===== src/rtl/vote_tally.sv =====
// Voting session controller: opens a session on start, accepts one vote per
// voter, closes on close/full/timeout and publishes the tallied outcome.
//
// state     | meaning
// ----------+--------------------------------------------------------------
// S_IDLE    | no session since reset; votes are refused
// S_COLLECT | session open; votes accepted, timeout counter running
// S_DECIDE  | one cycle; result and tie latched from the final counts
// S_DONE    | outcome and counts held with result_valid high until start
module vote_tally #(
    parameter int N_VOTERS = 4,
    parameter int TIMEOUT  = 64,
    localparam int IDW     = (N_VOTERS > 1) ? $clog2(N_VOTERS) : 1,
    localparam int CW      = $clog2(N_VOTERS + 1)
) (
    input  logic           clk,
    input  logic           rst_n,
    input  logic           start,
    input  logic           vote_valid,
    input  logic [IDW-1:0] vote_id,
    input  logic           vote_val,
    input  logic           close,
    output logic           busy,
    output logic           vote_ack,
    output logic           vote_reject,
    output logic           result_valid,
    output logic           result,
    output logic           tie,
    output logic [CW-1:0]  yes_count,
    output logic [CW-1:0]  no_count
);

    localparam int TW = (TIMEOUT > 1) ? $clog2(TIMEOUT) : 1;
    // Counter value seen in the last permitted COLLECT cycle.
    localparam logic [TW-1:0] TMR_LAST = TW'((TIMEOUT > 0) ? TIMEOUT - 1 : 0);

    typedef enum logic [1:0] {
        S_IDLE    = 2'd0,
        S_COLLECT = 2'd1,
        S_DECIDE  = 2'd2,
        S_DONE    = 2'd3
    } state_t;

    state_t              state_q, state_d;
    logic [N_VOTERS-1:0] bitmap_q, bitmap_d;
    logic [N_VOTERS-1:0] id_dec;
    logic [CW-1:0]       yes_q, yes_d, no_q, no_d;
    logic [TW-1:0]       tmr_q, tmr_d;
    logic                ack_q, ack_d, rej_q, rej_d;
    logic                rv_q, rv_d, result_q, result_d, tie_q, tie_d;
    logic                accept;
    logic                timeout_hit;

    // One-hot decode of vote_id; all-zero when the id is out of range.
    always_comb begin
        id_dec = '0;
        for (int i = 0; i < N_VOTERS; i++) begin
            if (vote_id == IDW'(i)) id_dec[i] = 1'b1;
        end
    end

    assign accept      = (state_q == S_COLLECT) && vote_valid &&
                         (id_dec != '0) && ((id_dec & bitmap_q) == '0);
    assign timeout_hit = (TIMEOUT != 0) && (tmr_q == TMR_LAST);

    // Next-state and datapath updates; a vote on the closing edge still counts.
    always_comb begin
        state_d  = state_q;
        bitmap_d = bitmap_q;
        yes_d    = yes_q;
        no_d     = no_q;
        tmr_d    = tmr_q;
        rv_d     = rv_q;
        result_d = result_q;
        tie_d    = tie_q;
        ack_d    = accept;
        rej_d    = vote_valid && !accept;

        case (state_q)
            S_IDLE, S_DONE: begin
                if (start) begin
                    state_d  = S_COLLECT;
                    bitmap_d = '0;
                    yes_d    = '0;
                    no_d     = '0;
                    tmr_d    = '0;
                    rv_d     = 1'b0;
                    result_d = 1'b0;
                    tie_d    = 1'b0;
                end
            end
            S_COLLECT: begin
                if (accept) begin
                    bitmap_d = bitmap_q | id_dec;
                    if (vote_val) yes_d = yes_q + CW'(1);
                    else          no_d  = no_q + CW'(1);
                end
                if (TIMEOUT != 0) tmr_d = tmr_q + TW'(1);
                if (close || (bitmap_d == '1) || timeout_hit) state_d = S_DECIDE;
            end
            S_DECIDE: begin
                result_d = (yes_q > no_q);
                tie_d    = (yes_q == no_q);
                rv_d     = 1'b1;
                state_d  = S_DONE;
            end
            default: state_d = S_IDLE;
        endcase
    end

    // State and datapath registers; reset discards any session in progress.
    always_ff @(posedge clk or negedge rst_n) begin
        if (!rst_n) begin
            state_q  <= S_IDLE;
            bitmap_q <= '0;
            yes_q    <= '0;
            no_q     <= '0;
            tmr_q    <= '0;
            ack_q    <= 1'b0;
            rej_q    <= 1'b0;
            rv_q     <= 1'b0;
            result_q <= 1'b0;
            tie_q    <= 1'b0;
        end else begin
            state_q  <= state_d;
            bitmap_q <= bitmap_d;
            yes_q    <= yes_d;
            no_q     <= no_d;
            tmr_q    <= tmr_d;
            ack_q    <= ack_d;
            rej_q    <= rej_d;
            rv_q     <= rv_d;
            result_q <= result_d;
            tie_q    <= tie_d;
        end
    end

    assign busy         = (state_q == S_COLLECT) || (state_q == S_DECIDE);
    assign vote_ack     = ack_q;
    assign vote_reject  = rej_q;
    assign result_valid = rv_q;
    assign result       = result_q;
    assign tie          = tie_q;
    assign yes_count    = yes_q;
    assign no_count     = no_q;

endmodule


===== config.mk =====
export PLATFORM = asap7
export DESIGN_NAME = vote_tally
export DESIGN_NICKNAME = d
export VERILOG_FILES = /design/src/rtl/vote_tally.sv
export SDC_FILE = /design/constraint.sdc
export NUM_CORES = 1
export LEC_CHECK = 0
export ABC_AREA = 1
export BUFFER_PORTS_ARGS = -buffer_cell BUFx2_ASAP7_75t_R
export CORE_ASPECT_RATIO = 0.8
export CORE_UTILIZATION = 35
export CORNER = TC
export CTS_CLUSTER_DIAMETER = 5
export DETAILED_ROUTE_END_ITERATION = 8
export MAX_ROUTING_LAYER = M5
export PLACE_DENSITY_LB_ADDON = 0.05
export REMOVE_ABC_BUFFERS = 1
export SLEW_MARGIN = 20
export SYNTH_ARGS = -nofsm -noshare
export SYNTH_HDL_FRONTEND = slang
export SYNTH_SLANG_ARGS = --single-unit

===== constraint.sdc =====
# times in ps, capacitances in fF
create_clock -name clk -period 610 [get_ports clk]
set_input_delay 152.5 -clock clk [delete_from_list [all_inputs] [get_ports clk]]
set_output_delay 152.5 -clock clk [all_outputs]
set_load 5 [all_outputs]

# == Word level (Yosys, flattened, before mapping) ==
# Cells that the tools add are included.
# classes
addsub,3
magnitude_cmp,1
n_eq_ne,14
mux,24
bitwise_logic,2
reduce_logical,20
# ops
cell,count
3-bit two-way mux,5
4-bit two-way mux,3
3-bit one-hot mux with 2 select lines,2
6-bit one-hot mux with 2 select lines,1
"2-bit == test, second input constant",4
"2-bit inequality test, second input constant",4
4-bit one-hot mux with 2 select lines,1
4-bit AND reduction,2
"3-bit by 1-bit adder with 3-bit output, second input constant",2
"6-bit by 1-bit adder with 6-bit output, second input constant",1
"6-bit == test, second input constant",1
6-bit two-way mux,1
1-bit one-hot mux with 2 select lines,3
2-bit one-hot mux with 3 select lines,1
2-bit AND reduction,3
1-bit two-way mux,5
4-bit bitwise AND,1
"2-bit by 1-bit == test with 1-bit output, second input constant",2
"4-bit == test, second input constant",1
1-bit logical AND,4
2-bit logical NOT,2
4-bit logical NOT,1
2-bit two-way mux,2
4-bit bitwise OR,1
8 further kinds,11
# totals
reg_bits,23
input_bits,8
wordCells,74

# == Logic depth before layout (Yosys ltp) ==
# Gate-level depths: netlist (run 1).
# logic_depth
word_depth,12
mapped_depth,10
depth_no_buf,10

# == Worst setup path before layout (run 1) ==
# No wires, ideal clock.
# synth_path
path_type,input-to-reg
start,input vote_id[1]
end,register state_q[0]
arrival_time_ps,310.3
slack_ps,271.9
cell_stages,10
cell_sequence,BUFx12f INVx4 NAND3x1 NAND3x2 NOR2x2 AOI21x1 NOR2x1 NAND2x1 AOI21x1 OAI21x1
# synth_between
elab_chain_cells,12
word_cells_on_any_way,21
# synth_lines
element,line_no,source
from (decl),20,"input logic [IDW-1:0] vote_id,"
2-bit by 1-bit == test with 1-bit output (tied with other cells),58,if (vote_id == IDW'(i)) id_dec[i] = 1'b1;
1-bit two-way mux,58,
4-bit bitwise AND or 4-bit nonzero test (tied branches),63,(id_dec != '0) && ((id_dec & bitmap_q) == '0);
4-bit logical NOT or 1-bit logical AND (tied branches),"63, 62",
1-bit logical AND *,63,
net accept,51,logic accept;
4-bit two-way mux *,93,if (accept) begin
4-bit two-way mux *,79,case (state_q)
4-bit == test *,99,if (close || (bitmap_d == '1) || timeout_hit) state_d = S_DECIDE;
1-bit logical OR * (2 in series),99,
2-bit by 1-bit inequality test with 1-bit output (no line) *,n/a,
2-bit AND reduction (no line) *,n/a,
to (signal assigned),125,state_q <= state_d;
to (decl),44,"state_t state_q, state_d;"
# The timed path passes the listed nets; every way through them passes the cells marked *. The select of a mux whose other input is x is not followed.
# A chain may end at the register's enable or synchronous reset.

# == Worst setup path in the final report (run 1) ==
# layout_path
start,register state_q[1]
end,output busy
# layout_between
elab_chain_cells,2
word_cells_on_any_way,3
# layout_lines
element,line_no,source
2-bit by 1-bit == test with 1-bit output or 2-bit == test (tied branches),138,assign busy = (state_q == S_COLLECT) || (state_q == S_DECIDE);
1-bit logical OR *,138,
to (decl),23,"output logic busy,"
# Every way passes the cells marked *; elsewhere a longest branch is shown, timed or not.

==> impl_results.md, run 1 <==
- Min Hold Slack: 57.6 ps
- ANT nets after route: 0
- # clock sinks: 23
- Placed cell count: about 250
- Total gr overflow: 0
- Final net count: approximately 210
- Placed Area: 25.9 um2
- Largest net degree at the start of global routing: 24
- Flop pwr share: 0.288
- Seq/Total Area, Yosys: 0.386
- Post_cts resized: 0
- Avg Inst Size Synth: between 0.1 and 0.15 um2
- H-tree levels: 1
- Post-Synthesis Cells: 162
- Area growth from synthesis to layout: 16.2%
- Worst slew pin tran: 102 ps
- Logic pwr share: 0.587
- Cell mode on critical path: NAND2x2
- Die Y: between 9 and 10 um
- Fmax: 2390 MHz
- Top cells by area, synth: DFFASRHQNx1 39%, NOR2x2 5.2%, INVx1 5.0%
- Period utilization: 0.687
- TritonCTS clock tree: built
- Detailed Routing Iterations Pass 1: 2
- Yosys reg bits: 23
- Worst VDD drop: 0.00172 V
- Hold Crit Class: register to register
- Mapped Area: 22.6 um2
- Arrival @ worst endpoint: about 270 ps
- Non-Filler Instances: roughly 260
- DR vias/cell: 5.70
- Ports: 20
- Routed via count: 1459
- PD cells: 8160 nW/um2
- CTS root buf: BUFx2
- Static leakage: 17.0 nW
- Final number of setup-violating endpoints: 0
- Clock share of power: 0.125
- Worst r2r dst: yes_count[0]
- CP top delay family: flip-flops
- Status: finished, final reports clean
- Post-layout utilization of the core: 0.420
- Startpoint Class: register
- Routability cong.: roughly 0.54
- Number of global-route vias before repair: approximately 1400
- Psw: 0.110 mW
- Fin Setup TNS: 0 ps
- CTS hold repair buffers: 0
- Relative slew slack: 0.681
- DRT Wirelength: 414 um
- Reg-to-Reg Start: state_q[1]
- Synth warn: 1
- Clk Latency, worst-skew pair: 51 ps
- Post-route cell area: 26.3 um2
- Initial core utilization: 0.362
- Routed len/inst: 1.62 um
- CP cell instances: NAND2x2, NAND2x2, BUFx2
- CP max stage delay: 96 ps
- Fin crit period: 419 ps
- Crit end category: output port
- Iteration-0 DRC Markers: 22
- Final Skew: 4.72 ps
- Cell taking the most area after synthesis: DFFASRHQNx1
- Share of cells above drive strength 1: 0.299
- PortBufs: 19
- Die footprint: roughly 100 um2
- Clock slew at reported path FFs: around 43 ps
- Post-DP HPWL: 335 um
- RSZ-0062 raised after global routing: no
- CP startpoint: state_q[1]
- Core ar.: 62.5 um2
- Total track usage: 0.0679
- Clk buf depth: 2
- Crit path buffers/inverters: 1
- Synth async-reset ratio: 1.00
- Internal power: between 0.1 and 0.15 mW
- CTS buffer count: 3
- Top cells by count, synth: 26 x INVx1, 23 x DFFASRHQNx1, 11 x AO21x1, 10 x NOR2x1
- Num rows: 26
- CP endpoint: busy
- Reg2Reg Setup Slack: 286 ps
- Post-synth top area share: 0.386
- Max-cap violations: 0
- Synth cell types: 31
- # diodes: 0
- Final Hold Viols: 0
- Most frequent cell after synthesis: INVx1
- Setup Fix Bufs, Post-CTS: 0
- WP depth: 3
- Sw Ratio: 0.515
- Crit-path max FO: 12
- Global-route wire length before repair: 680 um
- WS Path Type: register to output port
- Final Max Slew Viols: 0
- CP Data Required Time: 458 ps
- Main synth FF type: DFFASRHQNx1
- Slowest CP cell: DFFASRHQNx1
- Die Width: 11.0 um
- Worst Reg-to-Reg Cells: 9
- Drt drc: 0
==> kinds of logic (layout without fill, tap and decap cells) <==
group / Yosys count / after routing / share of synthesized area
AOI/OAI and AO/OA: 39 / 39 / 0.200
buffers and inverters: 41 / 61 / 0.113
DFF: 23 / 23 / 0.386
other: 1 / 23 / 0.00193
and+or+nand+nor: 58 / 58 / 0.300
==> registers in the layout, summed over array words and instances (netlist names), 2 cells and up <==
name	flops
tmr_q	6
bitmap_q	4
state_q	2
no_count	3
yes_count	3
==> per-stage QoR <==
step	total power [mW]	worst slack [ps]
after floorplan	0.168	285
after global placement	0.189	232
after detailed placement	0.190	232
after CTS	0.216	190
after global routing	0.223	182
final	0.215	191
==> cell usage in the layout, fill, tap and decap left out <==
master | synthesis | final
OAI21x1 | 9 | 9
AO32x1 | 3 | 3
AND2x4 | 1 | 1
AO21x2 | 1 | 1
INVx1 | 26 | 26
AND3x1 | 6 | 6
AO21x1 | 11 | 11
OA211x2 | 3 | 3
OR3x1 | 6 | 6
TIEHIx1 | 1 | 23
INVx3 | 3 | 3
NAND3x1 | 5 | 5
AOI22x1 | 5 | 5
AND4x2 | 1 | 1
AOI211x1 | 1 | 1
BUFx10 | 0 | 1
NOR2x2 | 8 | 8
AND2x2 | 4 | 4
BUFx2 | 0 | 22
NAND2x1 | 9 | 9
NOR3x1 | 2 | 2
INVx2 | 7 | 7
AO31x2 | 1 | 1
NOR2x1 | 10 | 10
DFFASRHQNx1 | 23 | 23
OA21x2 | 1 | 1
INVx4 | 2 | 2
AOI21x1 | 4 | 4
NAND2x2 | 4 | 4
NOR3x2 | 1 | 1
NAND3x2 | 1 | 1
==> power groups by stage <==
stage	clock (mW)	sequential [mW]	combinational (mW)
finish	0.0268	0.0618	0.126
CTS	0.0273	0.0619	0.127
detailed placement	0	0.0633	0.127
global placement	0	0.0632	0.126
global route	0.0283	0.0627	0.132
floorplan	0	0.0614	0.106
==> layer usage <==
| metal | vias up | routed length (um) | global-route usage |
|---|---|---|---|
| M1 | 580 | - | - |
| M2 | 824 | 200 | 0.135 |
| M3 | 43 | 182 | 0.0925 |
| M4 | 12 | 21 | 0.0175 |
| M5 | 0 | 9 | 0.0107 |
| M6 | 0 | 0 | - |
| M7 | - | 0 | - |
==> cell type report <==
cell class,count,area (um2)
Timing Repair Buffer,19,1.39
Tap cell,52,1.52
Multi-Input combinational cell,97,11.3
Tie cell,23,1.01
Fill cell,319,36.3
Sequential cell,23,8.72
Clock buffer,4,0.423
Inverter,38,1.94
==> how the worst min path moves through the flow <==
stage	end	from	cells past startpoint
3_5_place_dp	tmr_q[5]	tmr_q[5]	1
6_report	tmr_q[5]	tmr_q[5]	1
5_1_grt	tmr_q[5]	tmr_q[5]	1
4_1_cts	tmr_q[5]	tmr_q[5]	1
2_1_floorplan	tmr_q[5]	tmr_q[5]	1
3_3_place_gp	tmr_q[5]	tmr_q[5]	1
(Power assumes the default switching activity.)
==> inputs of run 2 (changes only) <==
clock period = 345 ps   (was 610 ps; I/O delays follow)
==> impl_results.md, run 2 (synthesis results as in run 1) <==
- Crit path buffers/inverters: 2 (+1)
- Fin Setup TNS: 0 ps (unchanged)
- CP startpoint: state_q[0]
- Global-route wire length before repair: 668 um (-1.8%)
- TritonCTS clock tree: built
- Biggest regs: tmr_q x6, bitmap_q x4
- WP depth: 4 (+1)
- Final number of setup-violating endpoints: 0 (unchanged)
- Iteration-0 DRC Markers: 15 (-32%)
- CP max stage delay: 89 ps (-7 ps)
- Initial core utilization: 0.362 (unchanged)
- CP top delay family: flip-flops
- Largest register by flop count: tmr_q
- Slowest CP cell: DFFASRHQNx1
- PortBufs: 19 (unchanged)
- Core ar.: 62.5 um2 (unchanged)
- Die footprint: 101 um2 (unchanged)
- Static leakage: 17.1 nW (+0.70%)
- Non-Filler Instances: 257 (+0.39%)
- Drt drc: 0 (unchanged)
- CP Data Required Time: 259 ps (-199 ps)
- Share of cells above drive strength 1: 0.302 (+0.00342)
- Routed via count: 1444 (-1.0%)
- DRT Wirelength: 410 um (-0.97%)
- H-tree levels: 1 (unchanged)
- Max-cap violations: 0 (unchanged)
- Reg-to-Reg Start: state_q[0]
- Final Hold Viols: 0 (unchanged)
- Clk buf depth: 2 (unchanged)
- Worst Reg-to-Reg Cells: 10 (+1)
- Fin crit period: 333 ps
- Area growth from synthesis to layout: 16.6%
- # clock sinks: 23 (unchanged)
- Routability cong.: 0.553 (+3.0%)
- Commonest non-fill, non-tap cell in the layout: INVx1
- Fillcell total: 329 (+3.1%)
- PD cells: 14400 nW/um2 (+77%)
- Status: finished, final reports clean
- CP endpoint: busy
- Die Y: 9.19 um (unchanged)
- CTS buffer count: 3 (unchanged)
- Detailed Routing Iterations Pass 1: 2 (unchanged)
- Ports: 20 (unchanged)
- RSZ-0062 raised after global routing: no
- CP cell instances: INVx3, NAND2x2, NAND2x2, BUFx2
- Startpoint Class: register
- Placed cell count: 253 (+0.40%)
- Clk Latency, worst-skew pair: 49 ps (about the same)
- Crit end category: output port
- Total track usage: 0.0663 (-0.00158)
- Setup Fix Bufs, Post-CTS: 0 (unchanged)
- Final net count: 214 (+0.47%)
- Routed len/inst: 1.60 um (-1.4%)
- Relative slew slack: 0.674 (-0.00765)
- Fmax: around 3000 MHz
- WS Path Type: register to output port
- # diodes: 0 (unchanged)
- Largest net degree at the start of global routing: 24 (unchanged)
- CTS root buf: BUFx2
- Total gr overflow: 0 (unchanged)
- Final Skew: 4.87 ps (+0.147 ps)
- Worst slew pin tran: 104 ps (+2.45 ps)
- Worst VDD drop: 0.00380 V (+120%)
- CTS hold repair buffers: 0 (unchanged)
- Crit-path max FO: 7 (-5)
- Num rows: 26 (unchanged)
- Final Max Slew Viols: 0 (unchanged)
- Cell mode on critical path: NAND2x2
- Clock slew at reported path FFs: 41 ps (-2 ps)
- Arrival @ worst endpoint: 247 ps (-20 ps)
- Die Width: 11.0 um (unchanged)
- DR vias/cell: 5.62 (-1.4%)
- Hold Crit Class: input port to async pin
- Post_cts resized: 0 (unchanged)
- Most frequent cells in the layout: 26 x INVx1, 23 x DFFASRHQNx1, 23 x TIEHIx1
- Number of global-route vias before repair: 1390 (-1.9%)
- ANT nets after route: 0 (unchanged)
- Worst r2r dst: yes_count[0]
- Min Hold Slack: 44.1 ps (-13.5 ps)
- Max reg flops: 6 (unchanged)
- Reg2Reg Setup Slack: 38 ps (-248 ps)
- Period utilization: 0.965
- Post-DP HPWL: 332 um (-0.66%)
## run 2: routing by layer
metal  wire [um]  share of wire  GRT usage
M5            10          0.024    0.00986
M6             0              0          -
M2           194           0.47      0.127
M4            21          0.051     0.0195
M7             0              0          -
M3           184           0.45     0.0931
## run 2: how the worst min path moves through the flow
| stage | end | slack, ps | depth (start not counted) | from |
|---|---|---|---|---|
| after global placement | tmr_q[5] | 60 | 1 | tmr_q[5] |
| after CTS | yes_count[1] | 44 | 1 | rst_n |
| final | yes_count[1] | 44 | 1 | rst_n |
| after detailed placement | tmr_q[5] | 61 | 1 | tmr_q[5] |
| after floorplan | tmr_q[5] | 58 | 1 | tmr_q[5] |
| after global routing | yes_count[1] | 44 | 1 | rst_n |
## run 2: power by group
part	internal, mW	total (mW)	switching [mW]
combinational	0.0784	0.226	0.147
clock	0.0211	0.0456	0.0245
sequential	0.0869	0.109	0.0223
total	0.186	0.380	0.194
## run 2: area by class of cell
type / count / area [um2] / area share
multi-input cells: 97 / 11.3 / 0.428
well taps: 52 / 1.52 / 0.0575
tie cells: 23 / 1.01 / 0.0381
inverters: 38 / 1.94 / 0.0735
flip-flops and latches: 23 / 8.72 / 0.331
repair buffers: 20 / 1.47 / 0.0558
clock buffers: 4 / 0.423 / 0.0160
## run 2: stage by stage
| stage | power [mW] | setup slack [ps] | instance area (um2) | utilization |
|---|---|---|---|---|
| 2_1_floorplan | 0.296 | 39.8 | 23.0 | - |
| 3_3_place_gp | 0.338 | 32.1 | 26.0 | 0.415 |
| 3_5_place_dp | 0.339 | 31.8 | 26.0 | 0.415 |
| 4_1_cts | 0.385 | 8.78 | 26.4 | 0.422 |
| 5_1_grt | 0.398 | 1.53 | 26.4 | 0.422 |
| 6_report | 0.380 | 11.9 | 26.4 | 0.422 |
==> inputs of run 3 (changes only) <==
CORE_ASPECT_RATIO = 0.7   (was 0.8)
clock period = 400 ps   (was 345 ps; I/O delays follow)
==> impl_results.md, run 3 (synthesis results as in run 1) <==
- Status: finished, final reports clean
- Core ar.: 61.9 um2 (-0.98%)
- Busiest metal layer after global routing: M2
- Fin Setup TNS: 0 ps (unchanged)
- Startpoint Class: register
- Area growth from synthesis to layout: 15.1%
- ANT nets after route: 0 (unchanged)
- Routed via count: 1499 (+3.8%)
- Total gr overflow: 0 (unchanged)
- Global-route wire length before repair: 706 um (+5.7%)
- CTS buffer count: 3 (unchanged)
- Ports: 20 (unchanged)
- Setup Fix Bufs, Post-CTS: 0 (unchanged)
- Cell mode on critical path: NAND2x2
- Placed Area: 25.7 um2 (-0.79%)
- Largest net degree at the start of global routing: 24 (unchanged)
- Commonest non-fill, non-tap cell in the layout: INVx1
- Detailed Routing Iterations Pass 1: 4 (+2)
- Initial core utilization: 0.365 (+0.00357)
- Total track usage: 0.0702 (+0.00393)
- Final Skew: 4.27 ps (-0.603 ps)
- Final net count: 213 (-0.47%)
- Number of global-route vias before repair: 1439 (+3.5%)
- Largest register by flop count: tmr_q
- Fmax: 2780 MHz
- # clock sinks: 23 (unchanged)
- M3 GRT Util: 0.0973 (+0.00422)
- Crit end category: output port
- DRT Wirelength: 412 um (+0.49%)
- Worst VDD drop: 0.00297 V (-22%)
- CP Data Required Time: 300 ps (+41 ps)
- Period utilization: 0.900
- Fin crit period: 360 ps
- Iteration-0 DRC Markers: 35 (+20)
- Crit-path max FO: 12 (+5)
- CP max stage delay: 94 ps (+5 ps)
- Relative slew slack: 0.674 (about the same)
- CP cell instances: NAND2x2, NAND2x2, BUFx2
- Clk Latency, worst-skew pair: 49 ps (about the same)
- DR vias/cell: 5.95 (+5.9%)
- Area of the multi-input gates: 11.3 um2 (unchanged)
- Clock slew at reported path FFs: 40 ps (about the same)
- Final Hold Viols: 0 (unchanged)
- # diodes: 0 (unchanged)
- Final Max Slew Viols: 0 (unchanged)
- Routability cong.: 0.546 (-1.3%)
- Routed len/inst: 1.63 um (+2.5%)
- Arrival @ worst endpoint: 260 ps (+13 ps)
- M2 Track Usage GR: 0.136 (+0.00972)
- Die footprint: 101 um2 (+0.32%)
- TritonCTS clock tree: built
- Share of cells above drive strength 1: 0.299 (-0.00342)
- Slowest CP cell: DFFASRHQNx1
- Die Width: 11.6 um (+5.7%)
- M4 usage: 0.0169 (-0.00259)
- Post-route cell area: 26.0 um2 (-1.3%)
- Final number of setup-violating endpoints: 0 (unchanged)
- RSZ-0062 raised after global routing: no
- CTS hold repair buffers: 0 (unchanged)
- Most frequent cells in the layout: 26 x INVx1, 23 x DFFASRHQNx1, 23 x TIEHIx1, 23 x BUFx2, 11 x AO21x1
- Drt drc: 0 (unchanged)
- Die Y: 8.73 um (-5.0%)
- Fillcell total: 319 (-3.0%)
- Hold Crit Class: input port to async pin
- H-tree levels: 1 (unchanged)
- Post-DP HPWL: 328 um (-1.4%)
- Biggest regs: tmr_q x6, bitmap_q x4
- Worst slew pin tran: 104 ps (-0.0329 ps)
- Num rows: 24 (-7.7%)
- WS Path Type: register to output port
- Clk buf depth: 2 (unchanged)
- PortBufs: 19 (unchanged)
- Max-cap violations: 0 (unchanged)
- CP startpoint: state_q[1]
- PD cells: 12200 nW/um2 (-15%)
- Static leakage: 16.7 nW (-2.1%)
- Max reg flops: 6 (unchanged)
- CTS root buf: BUFx2
- Post_cts resized: 0 (unchanged)
- Register area: 8.72 um2 (unchanged)
- Reg-to-Reg Start: state_q[1]
==> run 3: cell count changes in the layout (fill, tap and decap cells not counted), sizes merged <==
cell / delta
BUF: -1
==> run 3: per-layer routing <==
layer	wire [um]	vias up
M3	183	51
M4	21	20
M2	195	848
M1	-	580
M5	12	0
M7	0	-
M6	0	0
==> run 3: area by class of cell <==
cell class | count | share of cell area
well taps | 48 | 0.0538
tie cells | 23 | 0.0386
inverters | 38 | 0.0745
flip-flops and latches | 23 | 0.335
repair buffers | 19 | 0.0532
clock buffers | 4 | 0.0112
multi-input cells | 97 | 0.434
==> run 3: power by group <==
part / total, mW / switching [mW] / internal (mW) / leakage, nW
sequential: 0.0938 / 0.0189 / 0.0749 / 3.54
combinational: 0.193 / 0.127 / 0.0656 / 12.9
clock: 0.0313 / 0.0211 / 0.0102 / 0.273
==> run 3: stage by stage <==
stage | util | total power [mW] | hold WS (ps) | std cells | setup slack, ps
2_1_floorplan | - | 0.256 | 57.5 | 181 | 94.8
3_3_place_gp | 0.416 | 0.290 | 59.4 | 248 | 72.9
3_5_place_dp | 0.416 | 0.290 | 60.5 | 248 | 74.4
4_1_cts | 0.420 | 0.321 | 58.8 | 252 | 34.7
5_1_grt | 0.420 | 0.334 | 56.9 | 252 | 24.8
6_report | 0.420 | 0.318 | 55.8 | 252 | 40.2
==> run 3: path summary, 6_finish.rpt <==
check | end | slack (ps) | depth (start not counted)
min in group clk | tmr_q[5] | 58 | 1
max | busy | 40 | 3
min | yes_count[1] | 56 | 1
max reg2reg | yes_count[0] | 78 | 9
min reg2reg | tmr_q[5] | 58 | 1
max in group asynchronous | vote_reject | 315 | 1
==> run 3: worst max-delay path, delay by kind of cell (launching register included) <==
family,cells,cell delay [ps]
DFF,1,94
and+or+nand+nor,2,80
buffers and inverters,1,36
